`src/rtl/relu_stream.sv`:
```
// Two-stage activation pipeline: bypass / ReLU / leaky ReLU / ReLU-N.
// Config rides with each beat; zeroed lanes feed a saturating counter.
module relu_stream #(
    parameter int NUM_WIDTH   = 16,
    parameter int CHANNELS    = 4,
    parameter int SHIFT_WIDTH = 4,
    parameter int CNT_WIDTH   = 32
) (
    input  logic                          clk,
    input  logic                          rst_n,
    input  logic [1:0]                    cfg_mode,
    input  logic [SHIFT_WIDTH-1:0]        cfg_shift,
    input  logic [NUM_WIDTH-1:0]          cfg_clamp,
    input  logic                          cnt_clear,
    input  logic [CHANNELS*NUM_WIDTH-1:0] up_data,
    input  logic                          up_valid,
    output logic                          up_ready,
    output logic [CHANNELS*NUM_WIDTH-1:0] dn_data,
    output logic                          dn_valid,
    input  logic                          dn_ready,
    output logic [CNT_WIDTH-1:0]          zero_count
);

    localparam int DW  = CHANNELS * NUM_WIDTH;
    localparam int NNW = $clog2(CHANNELS + 1);
    localparam int CW1 = CNT_WIDTH + 1;

    typedef enum logic [1:0] {
        MODE_BYPASS = 2'd0,
        MODE_RELU   = 2'd1,
        MODE_LEAKY  = 2'd2,
        MODE_CLAMP  = 2'd3
    } mode_e;

    typedef struct packed {
        logic [DW-1:0]          data;
        mode_e                  mode;
        logic [SHIFT_WIDTH-1:0] shift;
        logic [NUM_WIDTH-1:0]   clamp;
    } s1_t;

    logic                 v1_q, v1_d;
    s1_t                  s1_q, s1_d;
    logic                 dv_q, dv_d;
    logic [DW-1:0]        dd_q, dd_d;
    logic [CNT_WIDTH-1:0] cnt_q, cnt_d;

    logic adv1;
    logic adv2;

    logic signed [NUM_WIDTH-1:0] x_lane [CHANNELS];
    logic signed [NUM_WIDTH-1:0] y_lane [CHANNELS];
    logic signed [NUM_WIDTH-1:0] clamp_s;
    logic [DW-1:0]               act;
    logic [NNW-1:0]              nneg;
    logic                        counts;
    logic [CW1-1:0]              sum;

    assign adv2     = !dv_q || dn_ready;
    assign adv1     = !v1_q || adv2;
    assign up_ready = adv1;

    always_comb begin
        v1_d = v1_q;
        s1_d = s1_q;
        if (up_valid && adv1) begin
            v1_d       = 1'b1;
            s1_d.data  = up_data;
            s1_d.mode  = mode_e'(cfg_mode);
            s1_d.shift = cfg_shift;
            s1_d.clamp = cfg_clamp;
        end else if (adv2) begin
            v1_d = 1'b0;
        end
    end

    assign clamp_s = signed'(s1_q.clamp);
    assign counts  = (s1_q.mode == MODE_RELU)
                  || (s1_q.mode == MODE_CLAMP);

    always_comb begin
        act  = '0;
        nneg = '0;
        for (int i = 0; i < CHANNELS; i++) begin
            x_lane[i] = signed'(s1_q.data[i*NUM_WIDTH +: NUM_WIDTH]);
            y_lane[i] = x_lane[i];
            case (s1_q.mode)
                MODE_RELU: begin
                    if (x_lane[i] < 0)
                        y_lane[i] = '0;
                end
                MODE_LEAKY: begin
                    if (x_lane[i] < 0)
                        y_lane[i] = x_lane[i] >>> s1_q.shift;
                end
                MODE_CLAMP: begin
                    if (x_lane[i] < 0)
                        y_lane[i] = '0;
                    else if (x_lane[i] > clamp_s)
                        y_lane[i] = clamp_s;
                end
                default: y_lane[i] = x_lane[i];
            endcase
            if (counts && (x_lane[i] < 0))
                nneg = nneg + NNW'(1);
            act[i*NUM_WIDTH +: NUM_WIDTH] = y_lane[i];
        end
    end

    assign sum = {1'b0, cnt_q} + CW1'(nneg);

    always_comb begin
        dv_d  = dv_q;
        dd_d  = dd_q;
        cnt_d = cnt_q;
        if (adv2) begin
            dv_d = v1_q;
            if (v1_q)
                dd_d = act;
        end
        // clear wins over an increment landing on the same edge
        if (cnt_clear)
            cnt_d = '0;
        else if (adv2 && v1_q)
            cnt_d = sum[CNT_WIDTH] ? '1 : sum[CNT_WIDTH-1:0];
    end

    always_ff @(posedge clk) begin
        if (!rst_n) begin
            v1_q  <= 1'b0;
            s1_q  <= '0;
            dv_q  <= 1'b0;
            dd_q  <= '0;
            cnt_q <= '0;
        end else begin
            v1_q  <= v1_d;
            s1_q  <= s1_d;
            dv_q  <= dv_d;
            dd_q  <= dd_d;
            cnt_q <= cnt_d;
        end
    end

    assign dn_valid   = dv_q;
    assign dn_data    = dd_q;
    assign zero_count = cnt_q;

endmodule

```
`config.mk`:
```
export PLATFORM = asap7
export DESIGN_NAME = relu_stream
export DESIGN_NICKNAME = d
export VERILOG_FILES = /design/src/rtl/relu_stream.sv
export SDC_FILE = /design/constraint.sdc
export NUM_CORES = 1
export LEC_CHECK = 0
export ABC_AREA = 1
export ABC_CLOCK_PERIOD_IN_PS = 525
export BUFFER_PORTS_ARGS = -buffer_cell BUFx2_ASAP7_75t_R
export CAP_MARGIN = 40
export CORE_MARGIN = 0.75
export CORE_UTILIZATION = 50
export CORNER = BC
export CTS_CLUSTER_DIAMETER = 50
export DETAILED_ROUTE_END_ITERATION = 6
export PLACE_DENSITY_LB_ADDON = 0.08
export RECOVER_POWER = 25
export SLEW_MARGIN = 10
export SYNTH_ARGS = -nofsm -noshare
export SYNTH_HDL_FRONTEND = slang
export SYNTH_SLANG_ARGS = --single-unit
```
`constraint.sdc`:
```
# times in ps, capacitances in fF
create_clock -name clk -period 525 [get_ports clk]
set_input_delay 78.75 -clock clk [delete_from_list [all_inputs] [get_ports clk]]
set_output_delay 78.75 -clock clk [all_outputs]
set_load 1 [all_outputs]
```
`asap7_excerpts/config.mk`:
```
# Some lines of asap7/config.mk
# A value set with ?= is a default, which the design's own settings replace.
export DONT_USE_CELLS          = *x1p*_ASAP7* *xp*_ASAP7*
export DONT_USE_CELLS          += SDF* ICG*
export PLACE_DENSITY ?= 0.60
export MIN_ROUTING_LAYER       ?= M2
export MIN_CLK_ROUTING_LAYER   ?= M4
export MAX_ROUTING_LAYER       ?= M7
```
`asap7_excerpts/tech.lef`:
```
# Some lines of asap7/lef/asap7_tech_1x_201209.lef
LAYER M2
  TYPE ROUTING ;
  DIRECTION HORIZONTAL ;
  WIDTH 0.018 ;
  PITCH 0.045 0.036 ;
END M2
LAYER M3
  TYPE ROUTING ;
  DIRECTION VERTICAL ;
  PITCH 0.036 ;
  WIDTH 0.018 ;
END M3
LAYER M4
  TYPE ROUTING ;
  DIRECTION HORIZONTAL ;
  PITCH 0.048 ;
  WIDTH 0.024 ;
END M4
LAYER M5
  TYPE ROUTING ;
  DIRECTION VERTICAL ;
  PITCH 0.048 ;
  WIDTH 0.024 ;
END M5
LAYER M6
  TYPE ROUTING ;
  DIRECTION HORIZONTAL ;
  PITCH 0.064 ;
  WIDTH 0.032 ;
END M6
LAYER M7
  TYPE ROUTING ;
  DIRECTION VERTICAL ;
  PITCH 0.064 ;
  WIDTH 0.032 ;
  TYPE ROUTING ;
  DIRECTION VERTICAL ;
END M7
# Some lines of asap7/lef/asap7sc7p5t_28_R_1x_220121a.lef
SITE asap7sc7p5t
  CLASS CORE ;
  SIZE 0.054 BY 0.270 ;
END asap7sc7p5t
```
`asap7_excerpts/setRC.tcl`:
```
# Some lines of asap7/setRC.tcl
# Resistance in kohm and capacitance in fF, per um of wire. Final timing uses extracted values instead.
set_layer_rc -layer M2 -resistance 4.62311E-02 -capacitance 1.84542E-01
set_layer_rc -layer M3 -resistance 3.63251E-02 -capacitance 1.53955E-01
set_layer_rc -layer M4 -resistance 2.03083E-02 -capacitance 1.89434E-01
set_layer_rc -layer M5 -resistance 1.93005E-02 -capacitance 1.71593E-01
set_layer_rc -layer M6 -resistance 1.18619E-02 -capacitance 1.76146E-01
set_layer_rc -layer M7 -resistance 1.25311E-02 -capacitance 1.47030E-01
set_wire_rc -signal -resistance 3.23151E-02 -capacitance 1.73323E-01
set_wire_rc -clock -resistance 5.13971E-02 -capacitance 1.44549E-01
```
`asap7_excerpts/cells.lib`:
```
/* Parts of the Liberty data used for synthesis and timing (excerpt, values as in the source).
   Cells: for some kinds of gate, the type with the most total area after synthesis of the first
   run. Some cells of the worst setup path after layout of the first run are included. Delay tables
   are given for some arcs of that path, cut to the rows and columns near its slews and loads.
   Further tables are examples, with their first few index points only. All files have the units and
   conditions of the first. Everything else is left out. */
/* asap7/lib/NLDM/asap7sc7p5t_AO_RVT_FF_nldm_211120.lib.gz */
library (asap7sc7p5t_AO_RVT_FF_nldm_211120) {
  delay_model : table_lookup;
  capacitive_load_unit (1,ff);
  leakage_power_unit : "1pW";
  time_unit : "1ps";
  voltage_unit : "1V";
  nom_temperature : 0;
  nom_voltage : 0.77;
  operating_conditions (PVT_0P77V_0C) {
    process : 1;
    temperature : 0;
    voltage : 0.77;
  }
  power_lut_template (power_template_7x7_x1) {
    variable_1 : input_transition_time;
    variable_2 : total_output_net_capacitance;
  }
  cell (AO21x1_ASAP7_75t_R) {
    area : 0.08748;
    leakage_power () {
      value : 82.0151;
    }
    pin (Y) {
      direction : output;
      function : "(A1 * A2) + (B)";
      max_capacitance : 46.08;
      internal_power () {
        related_pin : "B";
        when : "(!A1 * !A2)";
        rise_power (power_template_7x7_x1) {
          index_1 ("5, 10");
          index_2 ("0.72, 1.44");
          values ( \
            "0.124563, 0.130423", \
            "0.118582, 0.123404" \
          );
        }
      }
    }
    pin (A1) {
      direction : input;
      capacitance : 0.620008;
      rise_capacitance : 0.620008;
      fall_capacitance : 0.611597;
    }
    pin (A2) {
      direction : input;
      capacitance : 0.634173;
      rise_capacitance : 0.634173;
      fall_capacitance : 0.634001;
    }
    pin (B) {
      direction : input;
      capacitance : 0.634463;
      rise_capacitance : 0.626818;
      fall_capacitance : 0.634463;
    }
  }
}
/* asap7/lib/NLDM/asap7sc7p5t_INVBUF_RVT_FF_nldm_220122.lib.gz */
library (asap7sc7p5t_INVBUF_RVT_FF_nldm_211120) {
  lu_table_template (delay_template_7x7_x1) {
    variable_1 : input_net_transition;
    variable_2 : total_output_net_capacitance;
  }
  cell (INVx2_ASAP7_75t_R) {
    area : 0.05832;
    pin (Y) {
      direction : output;
      function : "!A";
      max_capacitance : 92.16;
      timing () {
        related_pin : "A";
        timing_sense : negative_unate;
        timing_type : combinational;
        cell_fall (delay_template_7x7_x1) {
          index_1 ("40, 80");
          index_2 ("1.44, 2.88");
          values ( \
            "8.81972, 12.6278", \
            "10.8972, 15.9492" \
          );
        }
      }
    }
    pin (A) {
      direction : input;
      capacitance : 1.32045;
      rise_capacitance : 1.31949;
      fall_capacitance : 1.32045;
    }
  }
}
/* asap7/lib/NLDM/asap7sc7p5t_OA_RVT_FF_nldm_211120.lib.gz */
library (asap7sc7p5t_OA_RVT_FF_nldm_211120) {
  lu_table_template (delay_template_7x7_x1) {
    variable_1 : input_net_transition;
    variable_2 : total_output_net_capacitance;
  }
  cell (OA211x2_ASAP7_75t_R) {
    area : 0.11664;
    leakage_power () {
      value : 109.87;
    }
    pin (Y) {
      direction : output;
      function : "(A1 * B * C) + (A2 * B * C)";
      max_capacitance : 92.16;
    }
    pin (A1) {
      direction : input;
      capacitance : 0.541166;
      rise_capacitance : 0.536639;
      fall_capacitance : 0.541166;
    }
    pin (A2) {
      direction : input;
      capacitance : 0.570419;
      rise_capacitance : 0.570067;
      fall_capacitance : 0.570419;
    }
    pin (B) {
      direction : input;
      capacitance : 0.437017;
      rise_capacitance : 0.437017;
      fall_capacitance : 0.430291;
    }
    pin (C) {
      direction : input;
      capacitance : 0.447261;
      rise_capacitance : 0.447261;
      fall_capacitance : 0.439142;
    }
  }
  cell (OAI21x1_ASAP7_75t_R) {
    area : 0.11664;
    pin (Y) {
      direction : output;
      function : "(!A1 * !A2) + (!B)";
      max_capacitance : 46.08;
      timing () {
        related_pin : "A2";
        timing_sense : negative_unate;
        timing_type : combinational;
        cell_fall (delay_template_7x7_x1) {
          index_1 ("10, 20");
          index_2 ("0.72, 1.44, 2.88");
          values ( \
            "7.03989, 8.62288, 11.5487", \
            "8.36556, 10.1542, 13.3661" \
          );
        }
      }
    }
    pin (A1) {
      direction : input;
      capacitance : 1.23921;
      rise_capacitance : 1.23921;
      fall_capacitance : 1.22492;
    }
    pin (A2) {
      direction : input;
      capacitance : 1.07892;
      rise_capacitance : 1.07761;
      fall_capacitance : 1.07892;
    }
    pin (B) {
      direction : input;
      capacitance : 1.37889;
      rise_capacitance : 1.37827;
      fall_capacitance : 1.37889;
    }
  }
}
/* asap7/lib/NLDM/asap7sc7p5t_SIMPLE_RVT_FF_nldm_211120.lib.gz */
library (asap7sc7p5t_SIMPLE_RVT_FF_nldm_250407) {
  lu_table_template (delay_template_7x7) {
    variable_1 : input_net_transition;
    variable_2 : total_output_net_capacitance;
  }
  cell (NAND2x1_ASAP7_75t_R) {
    area : 0.08748;
    cell_leakage_power : 73.0228;
    leakage_power () {
      value : 73.0228;
    }
    pin (Y) {
      direction : output;
      function : "(!A) + (!B)";
      max_capacitance : 46.08;
    }
    pin (A) {
      direction : input;
      capacitance : 1.07898;
      rise_capacitance : 1.07898;
      fall_capacitance : 1.04531;
    }
    pin (B) {
      direction : input;
      capacitance : 1.08055;
      rise_capacitance : 1.07894;
      fall_capacitance : 1.08055;
    }
  }
  cell (XOR2x2_ASAP7_75t_R) {
    area : 0.16038;
    pin (Y) {
      direction : output;
      function : "(A * !B) + (!A * B)";
      max_capacitance : 92.16;
      timing () {
        related_pin : "A";
        timing_sense : non_unate;
        timing_type : combinational;
        cell_rise (delay_template_7x7) {
          index_1 ("10, 20");
          index_2 ("2.88, 5.76, 11.52");
          values ( \
            "27.5928, 32.0635, 40.1134", \
            "30.1879, 34.6614, 42.7134" \
          );
        }
      }
    }
    pin (A) {
      direction : input;
      capacitance : 0.995826;
      rise_capacitance : 0.918719;
      fall_capacitance : 0.995826;
    }
    pin (B) {
      direction : input;
      capacitance : 1.08174;
      rise_capacitance : 1.08174;
      fall_capacitance : 1.0752;
    }
  }
}
/* asap7/lib/NLDM/asap7sc7p5t_SEQ_RVT_FF_nldm_220123.lib */
library (asap7sc7p5t_SEQ_RVT_FF_nldm_220123) {
  lu_table_template (delay_template_7x7) {
    variable_1 : input_net_transition;
    variable_2 : total_output_net_capacitance;
  }
  power_lut_template (passive_power_template_7x1) {
    variable_1 : input_transition_time;
  }
  cell (DFFHQNx1_ASAP7_75t_R) {
    area : 0.2916;
    leakage_power () {
      value : 150.698;
    }
    pin (QN) {
      direction : output;
      function : "IQN";
      max_capacitance : 46.08;
      timing () {
        related_pin : "CLK";
        timing_sense : non_unate;
        timing_type : rising_edge;
        cell_fall (delay_template_7x7) {
          index_1 ("10, 20");
          index_2 ("11.52, 23.04");
          values ( \
            "66.7169, 93.9906", \
            "69.46, 96.7046" \
          );
        }
      }
    }
    pin (CLK) {
      direction : input;
      capacitance : 0.52201;
      rise_capacitance : 0.517449;
      fall_capacitance : 0.52201;
      internal_power () {
        when : "(!D * !QN)";
        fall_power (passive_power_template_7x1) {
          index_1 ("5, 10, 20");
          values ( \
            "0.729938, 0.724046, 0.718802" \
          );
        }
      }
    }
    pin (D) {
      direction : input;
      capacitance : 0.62135;
      rise_capacitance : 0.62135;
      fall_capacitance : 0.619256;
    }
    ff (IQN,IQNN) {
      clocked_on : "CLK";
      next_state : "!D";
    }
  }
}
```
* Yosys cells after proc, flatten, opt, wreduce, memory -nomap -nowiden
Index checks and enable logic that the tools add are counted.
** Word-level totals
- Register bits :: 184
- Bits of input ports :: 91
- Output and inout bits :: 98
- Logic and storage cells :: 69
** Operators by class
- Add/subtract/negate cells :: 4
- Order comparisons :: 8
- Eq/ne operators :: 3
- Shift operators :: 4
- Muxes and demuxes :: 27
- Bitwise gates (word level) :: 1
- Reductions and logical operators :: 14
** Operators with widths (count)
- $mux 16 :: 16
- $pmux 16 s3 :: 4
- $gt 16x16->1 :: 4
- $lt 16x1->1 const B :: 4
- $sshr 16x4->16 :: 4
- $add 32x3->33 :: 1
- $mux 32 :: 1
- $add 3x1->3 const B :: 3
- $mux 3 :: 3
- $logic_and 1x1->1 :: 6
- $eq 2x2->1 const B :: 2
- $logic_or 1x1->1 :: 3
- $mux 1 :: 3
- $eq 2x1->1 const B :: 1
- $logic_not 1->1 :: 2
- $reduce_and 2->1 :: 1
- $reduce_bool 2->1 :: 1
- $reduce_or 2->1 :: 1
- $not 1->1 :: 1

* Logic depth before layout (Yosys ltp)
Gate-level depths: netlist of the first run.
- Depth after elaboration :: 12
- Mapped depth :: 15
- Gate-level depth less buffers :: 14

* Worst setup path after synthesis of the first run
No wires, ideal clock.
- Path type :: register to register
- Start :: reg s1_q[53] in the netlist's numbering
- End :: reg cnt_q[22] (netlist: zero_count[22])
- Setup time :: 15.1 ps
- Arrival time :: 290.9 ps
- Data required time :: 509.9 ps
- Setup slack :: 219.1 ps
- Cell stages (with the launch flop) :: 15
- Path buffers :: 1
- Period minus slack after synthesis :: 305.9 ps
- Cell sequence :: DFFHQNx1 BUFx6f AOI21x1 INVx2 OAI21x1 AOI21x1 XOR2x2 FAx1 INVx1 MAJx2 AND3x1 AND3x1 NAND2x1 XOR2x2 OA21x2
** Between the ends
- Longest elaborated chain between the ends :: 9
** RTL lines
- start: declaration :: line 43 : s1_t s1_q, s1_d;
- start signal: assignment :: line 131 : s1_q <= '0;
- start signal: assignment :: line 137 : s1_q <= s1_d;
- $lt 16x1->1 (*) :: line 104 : if (counts && (x_lane[i] < 0))
- $logic_and 1x1->1 (*) :: line 104
- $mux 3 (*) :: line 104
- $add 3x1->3 :: line 105 : nneg = nneg + NNW'(1);
- $mux 3 (*) :: line 104
- $add 3x1->3 :: line 105
- $mux 3 (*) :: line 104
- $add 32x3->33 (*) :: line 110 : assign sum = {1'b0, cnt_q} + CW1'(nneg);
- $mux 32 (*) :: line 125 : cnt_d = sum[CNT_WIDTH] ? '1 : sum[CNT_WIDTH-1:0];
- end signal: assignment :: line 140 : cnt_q <= cnt_d;
- end: declaration :: line 46 : logic [CNT_WIDTH-1:0] cnt_q, cnt_d;
Every way passes the cells marked *; elsewhere a longest branch is shown, timed or not.
A chain may end at the register's enable or synchronous reset.

* Worst setup path in the final report of the first run
- Start :: reg s1_q[20] in the netlist's numbering
- End :: reg cnt_q[17] (netlist: zero_count[17])
** Between the ends
- Longest elaborated chain between the ends :: 12
- Elaborated cells on any way between the ends :: 16
- Classes of those cells :: 4 x add/sub; 2 x eq/ne; 5 x mux; 5 x reduce/logical
** RTL lines
- $eq 2x1->1 / $eq 2x2->1 (equally long branches) :: line 78, 79
- $logic_or 1x1->1 (*) :: line 79 : || (s1_q.mode == MODE_CLAMP);
- $logic_and 1x1->1 :: line 104
- $mux 1 :: line 104
- $add 3x1->3 :: line 105
- $mux 3 :: line 104
- $add 3x1->3 :: line 105
- $mux 3 :: line 104
- $add 3x1->3 :: line 105
- $mux 3 (*) :: line 104
- $add 32x3->33 (*) :: line 110
- $mux 32 (*) :: line 125
Marked as above.

* The excerpt's cells in the synthesized netlist of the first run
** Instances and area
- DFFHQNx1 :: count 184, area of all instances 53.654 µm²
- AO21x1 :: count 262, area of all instances 22.920 µm²
- NAND2x1 :: count 195, area of all instances 17.059 µm²
- OA211x2 :: count 122, area of all instances 14.230 µm²
- XOR2x2 :: count 39, area of all instances 6.255 µm²
- OAI21x1 :: count 40, area of all instances 4.666 µm²
- INVx2 :: count 7, area of all instances 0.408 µm²
- types not in the excerpt (30) :: count 1185, area of all instances 101.535 µm²
- all cells :: count 2034, area of all instances 220.727 µm²

* Worst setup path after layout of the first run, arc by arc
With extracted wires. A load is pins plus wire; the timer also models wire resistance, so a delay can differ from the table's value at that load.
** Launch
- Path type :: register to register
- Launch clock arrival :: 66.3 ps
** Arc by arc
- DFFHQNx1 :: timing arc CLK -> QN, edge in and out rise -> fall, input wire delay 0.0 ps, input slew 14.2 ps, fanout 16, load capacitance 15.36 fF, arc delay 75.7 ps, output arrival 141.9 ps
- AOI21x1 :: timing arc B -> Y, edge in and out fall -> rise, input wire delay 1.8 ps, input slew 88.8 ps, fanout 4, load capacitance 4.95 fF, arc delay 39.1 ps, output arrival 182.9 ps
- INVx2 :: timing arc A -> Y, edge in and out rise -> fall, input wire delay 0.3 ps, input slew 51.7 ps, fanout 2, load capacitance 2.83 fF, arc delay 13.3 ps, output arrival 196.5 ps
- OAI21x1 :: timing arc A1 -> Y, edge in and out fall -> rise, input wire delay 0.2 ps, input slew 17.5 ps, fanout 2, load capacitance 2.86 fF, arc delay 17.0 ps, output arrival 213.7 ps
- AOI21x1 :: timing arc A1 -> Y, edge in and out rise -> fall, input wire delay 0.3 ps, input slew 27.5 ps, fanout 1, load capacitance 1.09 fF, arc delay 11.7 ps, output arrival 225.7 ps
- XOR2x2 :: timing arc A -> Y, edge in and out fall -> rise, input wire delay 0.1 ps, input slew 13.8 ps, fanout 2, load capacitance 3.46 fF, arc delay 29.4 ps, output arrival 255.2 ps
- OAI21x1 :: timing arc A2 -> Y, edge in and out rise -> fall, input wire delay 0.1 ps, input slew 15.1 ps, fanout 1, load capacitance 1.25 fF, arc delay 8.9 ps, output arrival 264.3 ps
- OAI21x1 :: timing arc A2 -> Y, edge in and out fall -> rise, input wire delay 0.1 ps, input slew 12.9 ps, fanout 5, load capacitance 7.70 fF, arc delay 26.1 ps, output arrival 290.5 ps
- NAND3x1 :: timing arc A -> Y, edge in and out rise -> fall, input wire delay 2.5 ps, input slew 53.1 ps, fanout 2, load capacitance 2.77 fF, arc delay 17.8 ps, output arrival 310.7 ps
- NOR2x1 :: timing arc B -> Y, edge in and out fall -> rise, input wire delay 0.4 ps, input slew 26.3 ps, fanout 22, load capacitance 24.29 fF, arc delay 71.2 ps, output arrival 382.4 ps
- INVx3 :: timing arc A -> Y, edge in and out rise -> fall, input wire delay 1.6 ps, input slew 167.9 ps, fanout 7, load capacitance 10.61 fF, arc delay 33.5 ps, output arrival 417.5 ps
- AOI21x1 :: timing arc A1 -> Y, edge in and out fall -> rise, input wire delay 2.4 ps, input slew 53.6 ps, fanout 1, load capacitance 0.66 fF, arc delay 12.5 ps, output arrival 432.4 ps
** At the end point
- Arrival time :: 432.4 ps
- Data required time :: 577.1 ps
- Setup slack :: 144.7 ps

==> results of run 1 <==
==> final cells by class <==
type                       instances  area, um^2  area share [%]
tap                              154       4.491           1.887
clock inverter                     8       1.021          0.4288
timing repair buffer             219       18.62           7.823
clock buffer                      24       5.220           2.193
sequential                       184       53.67           22.55
multi-input combinational       1358       140.3           58.97
inverter                         331       14.62           6.145
==> cell families after synthesis <==
logic type,count (synthesis)
adders and majority gates,18
buffers and inverters,492
xor gates and xnor gates,59
AOI/OAI and AO/OA,740
and+or+nand+nor,541
DFF,184
==> cells in the mapped netlist (all sizes together) (5+ instances only) <==
cell,count
INV,331
AO21,262
NAND2,195
DFFHQN,184
AOI21,165
BUF,161
NOR2,143
OA211,122
OA21,119
AND2,55
AND3,55
OAI21,40
XOR2,39
OR2,37
NAND3,28
XNOR2,20
MAJ,17
AO221,9
AOI22,9
OR4,8
AND4,6
AOI211,5
NOR3,5
==> worst paths after layout <==
kind,startpoint,to,cells past startpoint
setup / recovery,s1_q[20]$_SDFFE_PN0P_,zero_count[17]$_SDFFE_PP0P_,11
hold / removal,up_valid,v1_q$_SDFFE_PN0P_,2
setup reg to reg,s1_q[20]$_SDFFE_PN0P_,zero_count[17]$_SDFFE_PP0P_,11
hold reg to reg,zero_count[31]$_SDFFE_PP0P_,zero_count[31]$_SDFFE_PP0P_,1
==> routing by layer <==
layer | share of wire [%] | up-vias | GRT usage [%]
M1 | - | 6832 | -
M2 | 40 | 9681 | 33.26
M3 | 49 | 1060 | 29.22
M4 | 8.9 | 147 | 3.124
M5 | 1.9 | 0 | 2.493
M6 | 0 | 0 | 0
M7 | 0 | - | 0
==> power groups by stage <==
stage	Sequential [mW]	Clock [mW]	Combinational (mW)
finish	0.625	0.518	0.572
global route	0.626	0.536	0.594
CTS	0.624	0.522	0.566
detailed placement	0.640	0	0.565
global placement	0.640	0	0.555
floorplan	0.607	0	0.508
==> through the flow <==
stage	instances	hold slack [ps]	power, mW	utilization [%]
detailed placement	2245	36.85	1.205	53.15
finish	2278	27.95	1.715	54.64
global route	2278	23.74	1.755	54.64
CTS	2277	24.93	1.712	54.58
floorplan	2034	35.35	1.115	-
global placement	2236	36.51	1.195	52.55
==> layout by cell type (no fill, tap or decap), types with 3 or more instances in the layout <==
cell type | Yosys | layout
BUFx2 | 153 | 190
AND2x2 | 55 | 55
INVx3 | 1 | 3
OR2x2 | 37 | 37
AOI211x1 | 5 | 5
AND5x1 | 4 | 4
AND3x1 | 55 | 55
AO21x1 | 262 | 262
AOI21x1 | 165 | 165
NOR3x1 | 5 | 5
OA21x2 | 119 | 119
NOR2x1 | 142 | 142
MAJx2 | 17 | 17
INVx1 | 323 | 322
NAND2x1 | 195 | 195
AOI22x1 | 9 | 9
BUFx16f | 0 | 6
AO221x1 | 9 | 9
BUFx3 | 2 | 17
OA211x2 | 122 | 122
AND4x1 | 6 | 6
OAI21x1 | 40 | 40
AO22x1 | 4 | 4
INVx6 | 0 | 3
OR4x1 | 8 | 8
XNOR2x2 | 20 | 20
INVx2 | 7 | 8
OA22x2 | 3 | 3
BUFx10 | 0 | 16
BUFx24 | 0 | 3
BUFx6f | 3 | 3
NAND3x1 | 26 | 26
XOR2x2 | 39 | 39
BUFx12 | 0 | 3
OR5x1 | 4 | 4
DFFHQNx1 | 184 | 183
==> worst max-delay path: cells and delay by family (launching register included) <==
| kind | cells | cell delay, ps |
|---|---|---|
| AND/OR/NAND/NOR | 2 | 89 |
| flip-flops | 1 | 76 |
| buffers and inverters | 2 | 47 |
| XOR/XNOR | 1 | 29 |
| AO/OA/AOI/OAI | 6 | 115 |
==> sequential cells by signal (all words and copies together), names as in the netlist <==
signal / cells
clamp_s: 16
dn_data: 64
s1_q: 70
zero_count: 32
dn_valid: 1
v1_q: 1
==> metrics.yaml, run 1 <==
run_status:
  status: "complete, no violations"
global_route:
  grt_max_degree: 79
  grt_util_all_layers_pct: 14.07
  overflow: 0
  grt_pass1_vias: 15992
  grt_pass1_wl_um: 8938
synth:
  async_flop_share_pct: 0
  ys_seq_area_share_pct: 24.31
  synth.distinct_cells: 37
  netlist_instances: 2034
  ys.warnings.count: 1
  yosysTopAreaCell: "DFFHQNx1"
  synth_comb_area_leader: "compound AO/OA/AOI/OAI gates"
  yosys-top-cells-area: "DFFHQNx1 24%, AO21x1 10%, AOI21x1 8.7%, NAND2x1 7.7%, OA211x2 6.4%"
  synth_simple_gate_area_share_pct: 22.87
  ys_ff_latch: 184
  synth_top_area_share_pct: 24.31
  synth-main-ff-cell: "DFFHQNx1"
  syn-cell-area_um2: 220.7
  synth-xor-area-share_pct: 4.287
  synthesis.nets: 2126
  synth_fa_ha_area_share_pct: 1.103
  synth_compound_area_share_pct: 35.32
  avgSynthCellArea_um2: 0.1085
floorplan:
  core_area_um2: 435.6
  initial_utilization_pct: 50.67
  die_h_um: 22.51
  dieArea_um2: 506.7
  rows: 77
  die_w_um: 22.51
  pin_count: 189
worst_setup_path:
  worst-path-max-fanout: 22
  crit_required_ps: 577
  end_kind: "flop"
  critical_path_class: "reg -> reg"
  arrival_ps: 432
  cp-start-kind: "flop"
  slowest_delay_ps: 76
  slowest_stage: "DFFHQNx1"
  reg2reg_setup_slack_ps: 145
  crit_chain: "AOI21x1 > INVx2 > OAI21x1 > AOI21x1 > XOR2x2 > OAI21x1 > OAI21x1 > NAND3x1 > NOR2x1 > INVx3 > AOI21x1"
sta:
  rsz0062_at_grt: "false"
  worst_slew_pin_slew_ps: 311.2
  tns_ps: 0
  fin_skew_ps: 5.580
  setup_viol: 0
  post-route-period-util_pct: 72.44
  timing.fmax_mhz: 2629
  fin_crit_ps: 380.3
  final.setup.worst_slack_ps: 144.7
  maxSlewHeadroom_pct: 2.759
  finalHoldViolCount: 0
  finalMaxSlewViolations: 0
final_layout:
  n_fill_cell: 2562
  drive_gt1_share_pct: 31.83
  finalInstanceArea_um2: 238.0
  layout.nets: 2203
  syn_to_final_growth_pct: 7.821
  diodes: 0
min_path:
  hp-class: "in -> reg"
cts:
  clkTransAtPathRegs_ps: 14
  cts_buffers: 17
  clock-root-buffer: "BUFx4"
  h-tree-depth: 4
  cts.hold.buffers_added: 0
  clkLatencyLatePin_ps: 69
  cts_max_path_buffers: 2
  cts_num_sinks: 184
  cts_resized: 0
  cts_tree: "built"
  cts_setup_buffers: 0
drt:
  wl_m3_um: 2957
  routed_wl_um: 5988
  wl_m4_um: 533
  drt.antenna.violating_nets: 0
  drcViolationCount: 0
  routedWlPerCell_um: 2.629
  drt-m2-wl_um: 2384
  viasPerCell: 7.779
  drtIter0Drc: 363
  first_pass_iters: 4
  vias: 17720
placement:
  port_buffers: 188
  hpwl_um: 4480
  post-place-ws_ps: 151.5
  dpl_cell_area_um2: 231.5
  gp_congestion: 0.6153
flow_run:
  max-cap-violations: 0
power:
  p_comb_share_pct: 33.4
  p_leak_nw: 150.8
  switchingPower_mw: 0.5861
  switching_share_pct: 34.16
  seq_power_share_pct: 36.4
  peakVddDrop_mv: 2.332
  powerDensity_nw_per_um2: 7208
  p_int_mw: 1.129
  pwr-share-clk_pct: 30.2
(Power assumes the default switching activity.)
==> inputs of run 2 (changes only) <==
- ABC_CLOCK_PERIOD_IN_PS: 525 -> 320
- clock period: 525 -> 320 ps (I/O delays scaled with it)
==> metrics.yaml, run 2 (same netlist as run 1, synthesis figures left out) <==
worst_setup_path:
  reg2regPathDepth: 15  # +4
  reg2reg_setup_slack_ps: 6  # -139 ps
  critical_path_class: "reg -> reg"
  cp-start-kind: "flop"
  arrival_ps: 368  # -64 ps
  r2r_end: "zero_count[26]$_SDFFE_PP0P_"
  crit_required_ps: 374  # -203 ps
  reg2reg_from: "s1_q[20]$_SDFFE_PN0P_"
  end_kind: "flop"
  worst-path-max-fanout: 4  # -82%
global_route:
  overflow: 0  # unchanged
  grt_pass1_vias: 16001  # +0.056%
  grt_util_all_layers_pct: 13.97  # -0.10 points
  grt_max_degree: 93  # +18%
  grt_pass1_wl_um: 8817  # -1.4%
floorplan:
  initial_utilization_pct: 50.67  # unchanged
  dieArea_um2: 506.7  # unchanged
  pin_count: 189  # unchanged
  core_area_um2: 435.6  # unchanged
  die_h_um: 22.51  # unchanged
  die_w_um: 22.51  # unchanged
  rows: 77  # unchanged
final_layout:
  final_cell_mix: "321 x INVx1, 262 x AO21x1, 196 x BUFx2, 195 x NAND2x1, 182 x DFFHQNx1"
  final_core_util_pct: 55.49  # +0.86 points
  drive_gt1_share_pct: 33.59  # +1.8 points
  largest_reg_flops: 70  # unchanged
  largest_register: "s1_q"
  finalNonFillerCells: 2330  # +2.3%
  n_fill_cell: 2602  # +1.6%
  finalInstanceArea_um2: 241.7  # +1.6%
  syn_to_final_growth_pct: 9.512
  diodes: 0  # unchanged
  layout.nets: 2255  # +2.4%
  mostFrequentLayoutCell: "INVx1"
drt:
  drtIter0Drc: 388  # +6.9%
  first_pass_iters: 4  # unchanged
  drt.antenna.violating_nets: 0  # unchanged
  vias: 17933  # +1.2%
  drcViolationCount: 0  # unchanged
  routed_wl_um: 5879  # -1.8%
  viasPerCell: 7.697  # -1.1%
  routedWlPerCell_um: 2.523  # -4.0%
sta:
  finalMaxSlewViolations: 0  # unchanged
  fin_crit_ps: 314.2  # -66.14 ps
  tns_ps: 0  # unchanged
  timing.fmax_mhz: 3183  # +21%
  timing.hold.ws_ps: 7.217  # -20.73 ps
  fin_skew_ps: 6.329  # +0.7485 ps
  worst_slew_pin_slew_ps: 203.9  # -107.2 ps
  post-route-period-util_pct: 98.18  # +26 points
  final.setup.worst_slack_ps: 5.833  # -138.9 ps
  maxSlewHeadroom_pct: 36.27  # +34 points
  setup_viol: 0  # unchanged
  finalHoldViolCount: 0  # unchanged
min_path:
  holdPathStages: 3  # +1
  whs_endpoint: "v1_q$_SDFFE_PN0P_"
  hold_start: "up_valid"
  hp-class: "in -> reg"
cts:
  clkTransAtPathRegs_ps: 15  # about the same
  cts_max_path_buffers: 2  # unchanged
  cts_num_sinks: 184  # unchanged
  clkLatencyLatePin_ps: 71  # +2 ps
  cts_tree: "built"
  h-tree-depth: 4  # unchanged
  cts_buffers: 17  # unchanged
  clock-root-buffer: "BUFx4"
placement:
  port_buffers: 188  # unchanged
  hpwl_um: 4467  # -0.29%
  dpl_cell_area_um2: 233.9  # +1.0%
  gp_congestion: 0.6144  # -0.15%
  post-place-ws_ps: -3.899  # -155.4 ps
  dpl.cell_count: 2286  # +1.8%
power:
  seq_power_share_pct: 34.4  # -2.0 points
  power.total_mw: 2.917  # +70%
  switching_share_pct: 32.89  # -1.3 points
  peakVddDrop_mv: 6.057  # +160%
  pwr-share-clk_pct: 32.4  # +2.2 points
  p_int_mw: 1.957  # +73%
  p_comb_share_pct: 33.2  # -0.2 points
  p_leak_nw: 154.3  # +2.3%
  powerDensity_nw_per_um2: 12070  # +67%
  switchingPower_mw: 0.9595  # +64%
flow_run:
  max-cap-violations: 0  # unchanged
run_status:
  status: "complete, no violations"
-- run 2: critical path, cell delays in order, from the launching register on --
cell and delay, ps:
DFFHQNx2 50, BUFx3 19, NOR2x1 9, NAND2x1 13, NAND3x1 19, AOI21x1 10, XOR2x2 29, FAx1 17
INVx1 12, MAJx2 19, AND3x1 20, AND3x2 28, NAND2x1 12, NOR2x1 10, XOR2x2 21, AOI21x1 9
-- run 2: worst max path at each step --
stage	end	slack [ps]	start	cells after the start
5_1_grt	zero_count[26]$_SDFFE_PP0P_	-2	s1_q[20]$_SDFFE_PN0P_	15
3_3_place_gp	zero_count[22]$_SDFFE_PP0P_	0.3	s1_q[20]$_SDFFE_PN0P_	13
2_1_floorplan	zero_count[22]$_SDFFE_PP0P_	14	s1_q[53]$_SDFFE_PN0P_	14
3_5_place_dp	zero_count[22]$_SDFFE_PP0P_	-4	s1_q[20]$_SDFFE_PN0P_	13
4_1_cts	zero_count[26]$_SDFFE_PP0P_	1	s1_q[20]$_SDFFE_PN0P_	14
6_report	zero_count[26]$_SDFFE_PP0P_	6	s1_q[20]$_SDFFE_PN0P_	15
-- run 2: power by group through the flow --
stage	registers (mW)	logic, mW	clock network [mW]
floorplan	0.997	0.833	0
global placement	1.03	0.949	0
detailed placement	1.03	0.953	0
CTS	1.00	0.956	0.953
global route	1.01	1.00	0.983
finish	1.00	0.967	0.945
-- run 2: what timing repair did --
action	4_1_cts	5_1_grt
cloned	0	0
pin swaps	0	2
setup buffers	0	4
endpoints found under the setup margin	2	4
gates resized for setup	1	1
endpoints found under the hold margin	2	6
hold buffers	2	6
-- run 2: final cells by class --
class | instances | area, um^2 | area share (%)
sequential | 184 | 53.68 | 22.21
tap | 154 | 4.491 | 1.858
clock buffer | 26 | 6.255 | 2.588
clock inverter | 6 | 0.6269 | 0.2594
multi-input combinational | 1358 | 140.4 | 58.07
inverter | 331 | 14.64 | 6.056
timing repair buffer | 271 | 21.67 | 8.963
-- run 2: layer usage --
layer	wire length [um]	vias to the layer above	track usage, %
M7	0	-	0
M6	0	0	0
M5	149	0	3.001
M4	539	154	3.973
M3	2857	1024	28.05
M2	2333	9817	32.91
M1	-	6938	-
==> inputs of run 3 (changes only) <==
- BUFFER_PORTS_ARGS: -buffer_cell BUFx2_ASAP7_75t_R -> -buffer_cell BUFx4_ASAP7_75t_R
- CELL_PAD_IN_SITES_DETAIL_PLACEMENT: unset -> 1
- CELL_PAD_IN_SITES_GLOBAL_PLACEMENT: unset -> 1
- CORE_UTILIZATION: 50 -> 42
==> metrics.yaml, run 3 (same netlist as run 1, synthesis figures left out) <==
drt:
  viasPerCell: 7.588  # -1.4%
  routedWlPerCell_um: 2.744  # +8.7%
  drtIter0Drc: 305  # -21%
  drcViolationCount: 0  # unchanged
  wl_m4_um: 479  # -11%
  vias: 17733  # -1.1%
  wl_m3_um: 3163  # +11%
  routed_wl_um: 6412  # +9.1%
  drt-m2-wl_um: 2637  # +13%
  first_pass_iters: 4  # unchanged
  drt.antenna.violating_nets: 0  # unchanged
final_layout:
  n_fill_cell: 3656  # +41%
  finalInstanceArea_um2: 248.1  # +2.6%
  syn_to_final_growth_pct: 12.38
  drive_gt1_share_pct: 33.38  # -0.21 points
  diodes: 0  # unchanged
  largest_reg_flops: 70  # unchanged
  layout.nets: 2248  # -0.31%
  multi_input_area_um2: 140.4  # unchanged
  largest_register: "s1_q"
  finalNonFillerCells: 2337  # +0.30%
  mostFrequentLayoutCell: "INVx1"
  final_cell_mix: "321 x INVx1, 262 x AO21x1, 195 x NAND2x1, 188 x BUFx4, 182 x DFFHQNx1"
  final-seq-area_um2: 53.68  # unchanged
global_route:
  grt_pass1_wl_um: 9495  # +7.7%
  grt_max_degree: 61  # -34%
  overflow: 0  # unchanged
  grt_util_all_layers_pct: 13.06  # -0.91 points
  grt_pass1_vias: 16740  # +4.6%
run_status:
  status: "complete, no violations"
cts:
  cts_max_path_buffers: 2  # unchanged
  clock-root-buffer: "BUFx8"
  cts_num_sinks: 184  # unchanged
  cts_tree: "built"
  h-tree-depth: 4  # unchanged
  cts_buffers: 17  # unchanged
  clkTransAtPathRegs_ps: 11  # -4 ps
  clkLatencyLatePin_ps: 65  # -6 ps
placement:
  hpwl_um: 4912  # +10%
  dpl.cell_count: 2300  # +0.61%
  gp_congestion: 0.6011  # -2.2%
  port_buffers: 188  # unchanged
  dpl_cell_area_um2: 239.5  # +2.4%
  post-place-ws_ps: -6.588  # -2.689 ps
worst_setup_path:
  slowest_delay_ps: 54  # +4 ps
  cp-start-kind: "flop"
  crit_chain: "NOR2x1 > INVx2 > NAND3x1 > AOI21x1 > XOR2x2 > FAx1 > INVx1 > MAJx2 > AND3x1 > AND3x2 > NAND2x1 > NOR2x1 > XOR2x2 > AOI21x1"
  arrival_ps: 355  # -14 ps
  crit_required_ps: 368  # -6 ps
  worst-path-max-fanout: 6  # +2
  slowest_stage: "DFFHQNx2"
  end_kind: "flop"
  critical_path_class: "reg -> reg"
power:
  p_leak_nw: 161.0  # +4.3%
  powerDensity_nw_per_um2: 12270  # +1.7%
  power.total_mw: 3.044  # +4.4%
  peakVddDrop_mv: 4.791  # -21%
sta:
  finalHoldViolCount: 0  # unchanged
  post-route-period-util_pct: 95.81  # -2.4 points
  maxSlewHeadroom_pct: 46.38  # +10 points
  fin_crit_ps: 306.6  # -7.578 ps
  fin_skew_ps: 7.106  # +0.7775 ps
  final.setup.worst_slack_ps: 13.41  # +7.578 ps
  finalMaxSlewViolations: 0  # unchanged
  worst_slew_pin_slew_ps: 171.6  # -32.36 ps
  rsz0062_at_grt: "false"
  tns_ps: 0  # unchanged
  setup_viol: 0  # unchanged
  timing.fmax_mhz: 3262  # +2.5%
floorplan:
  rows: 84  # +9.1%
  die_h_um: 24.42  # +8.5%
  core_area_um2: 519.3  # +19%
  initial_utilization_pct: 42.51  # -8.2 points
  pin_count: 189  # unchanged
  die_w_um: 24.42  # +8.5%
  dieArea_um2: 596.5  # +18%
flow_run:
  max-cap-violations: 0  # unchanged
min_path:
  hp-class: "in -> reg"
## run 3: changes by cell type in the layout (fill, tap and decap cells not counted)
cell and change:
BUFx2 -193, BUFx4 +187, BUFx16f +17, BUFx10 -16, BUFx6f -5, BUFx3 +4, BUFx24 -3, BUFx4f -2
INVx5 +2, BUFx8 +1, CKINVDCx5p33 +1, INVx3 +1, INVx6 -1
## run 3: layout make-up
type	instances	share of cell area, %
multi-input cells	1358	56.58
flip-flops and latches	184	21.64
repair buffers	264	10.71
inverters	331	5.901
clock buffers	23	2.739
well taps	168	1.975
clock inverters	9	0.4467
## run 3: per-stage QoR
stage               hold slack (ps)  utilization, %
floorplan                     35.35               -
global placement              36.57           46.13
detailed placement            36.51           46.13
CTS                           8.709           47.68
global route                  10.36           47.77
finish                        15.17           47.77
## run 3: what timing repair did
action,CTS,global route
setup buffers,1,2
pin swaps,0,1
setup endpoints to repair,3,3
endpoints found under the hold margin,1,0
hold buffers,1,0
gates resized for setup,1,1
## run 3: layer usage
metal	track usage, %	share of wire (%)
M2	30.69	41
M3	27.15	49
M4	3.027	7.5
M5	2.229	2.0
M6	0	0.062
M7	0	0
## run 3: final timing paths
| check | to | startpoint | cells after the start | slack, ps |
|---|---|---|---|---|
| setup / recovery | zero_count[26]$_SDFFE_PP0P_ | s1_q[20]$_SDFFE_PN0P_ | 14 | 13 |
| hold / removal | dn_valid$_SDFFE_PN0P_ | dn_ready | 3 | 15 |
| hold reg to reg | zero_count[31]$_SDFFE_PP0P_ | zero_count[31]$_SDFFE_PP0P_ | 1 | 37 |
| setup reg to reg | zero_count[26]$_SDFFE_PP0P_ | s1_q[20]$_SDFFE_PN0P_ | 14 | 13 |
## run 3: where the power goes
part | total [mW] | switching, mW | internal (mW)
logic | 0.999 | 0.522 | 0.477
clock network | 1.04 | 0.406 | 0.633
registers | 1.01 | 0.0747 | 0.931
## run 3: worst max-delay path, delay by kind of cell (launching register included)
kind / cells / cell delay, ps
simple gates: 6 / 109
buf+inv: 2 / 24
xor+xnor: 2 / 50
fa+ha+maj: 2 / 36
flops: 1 / 54
compound gates: 2 / 18
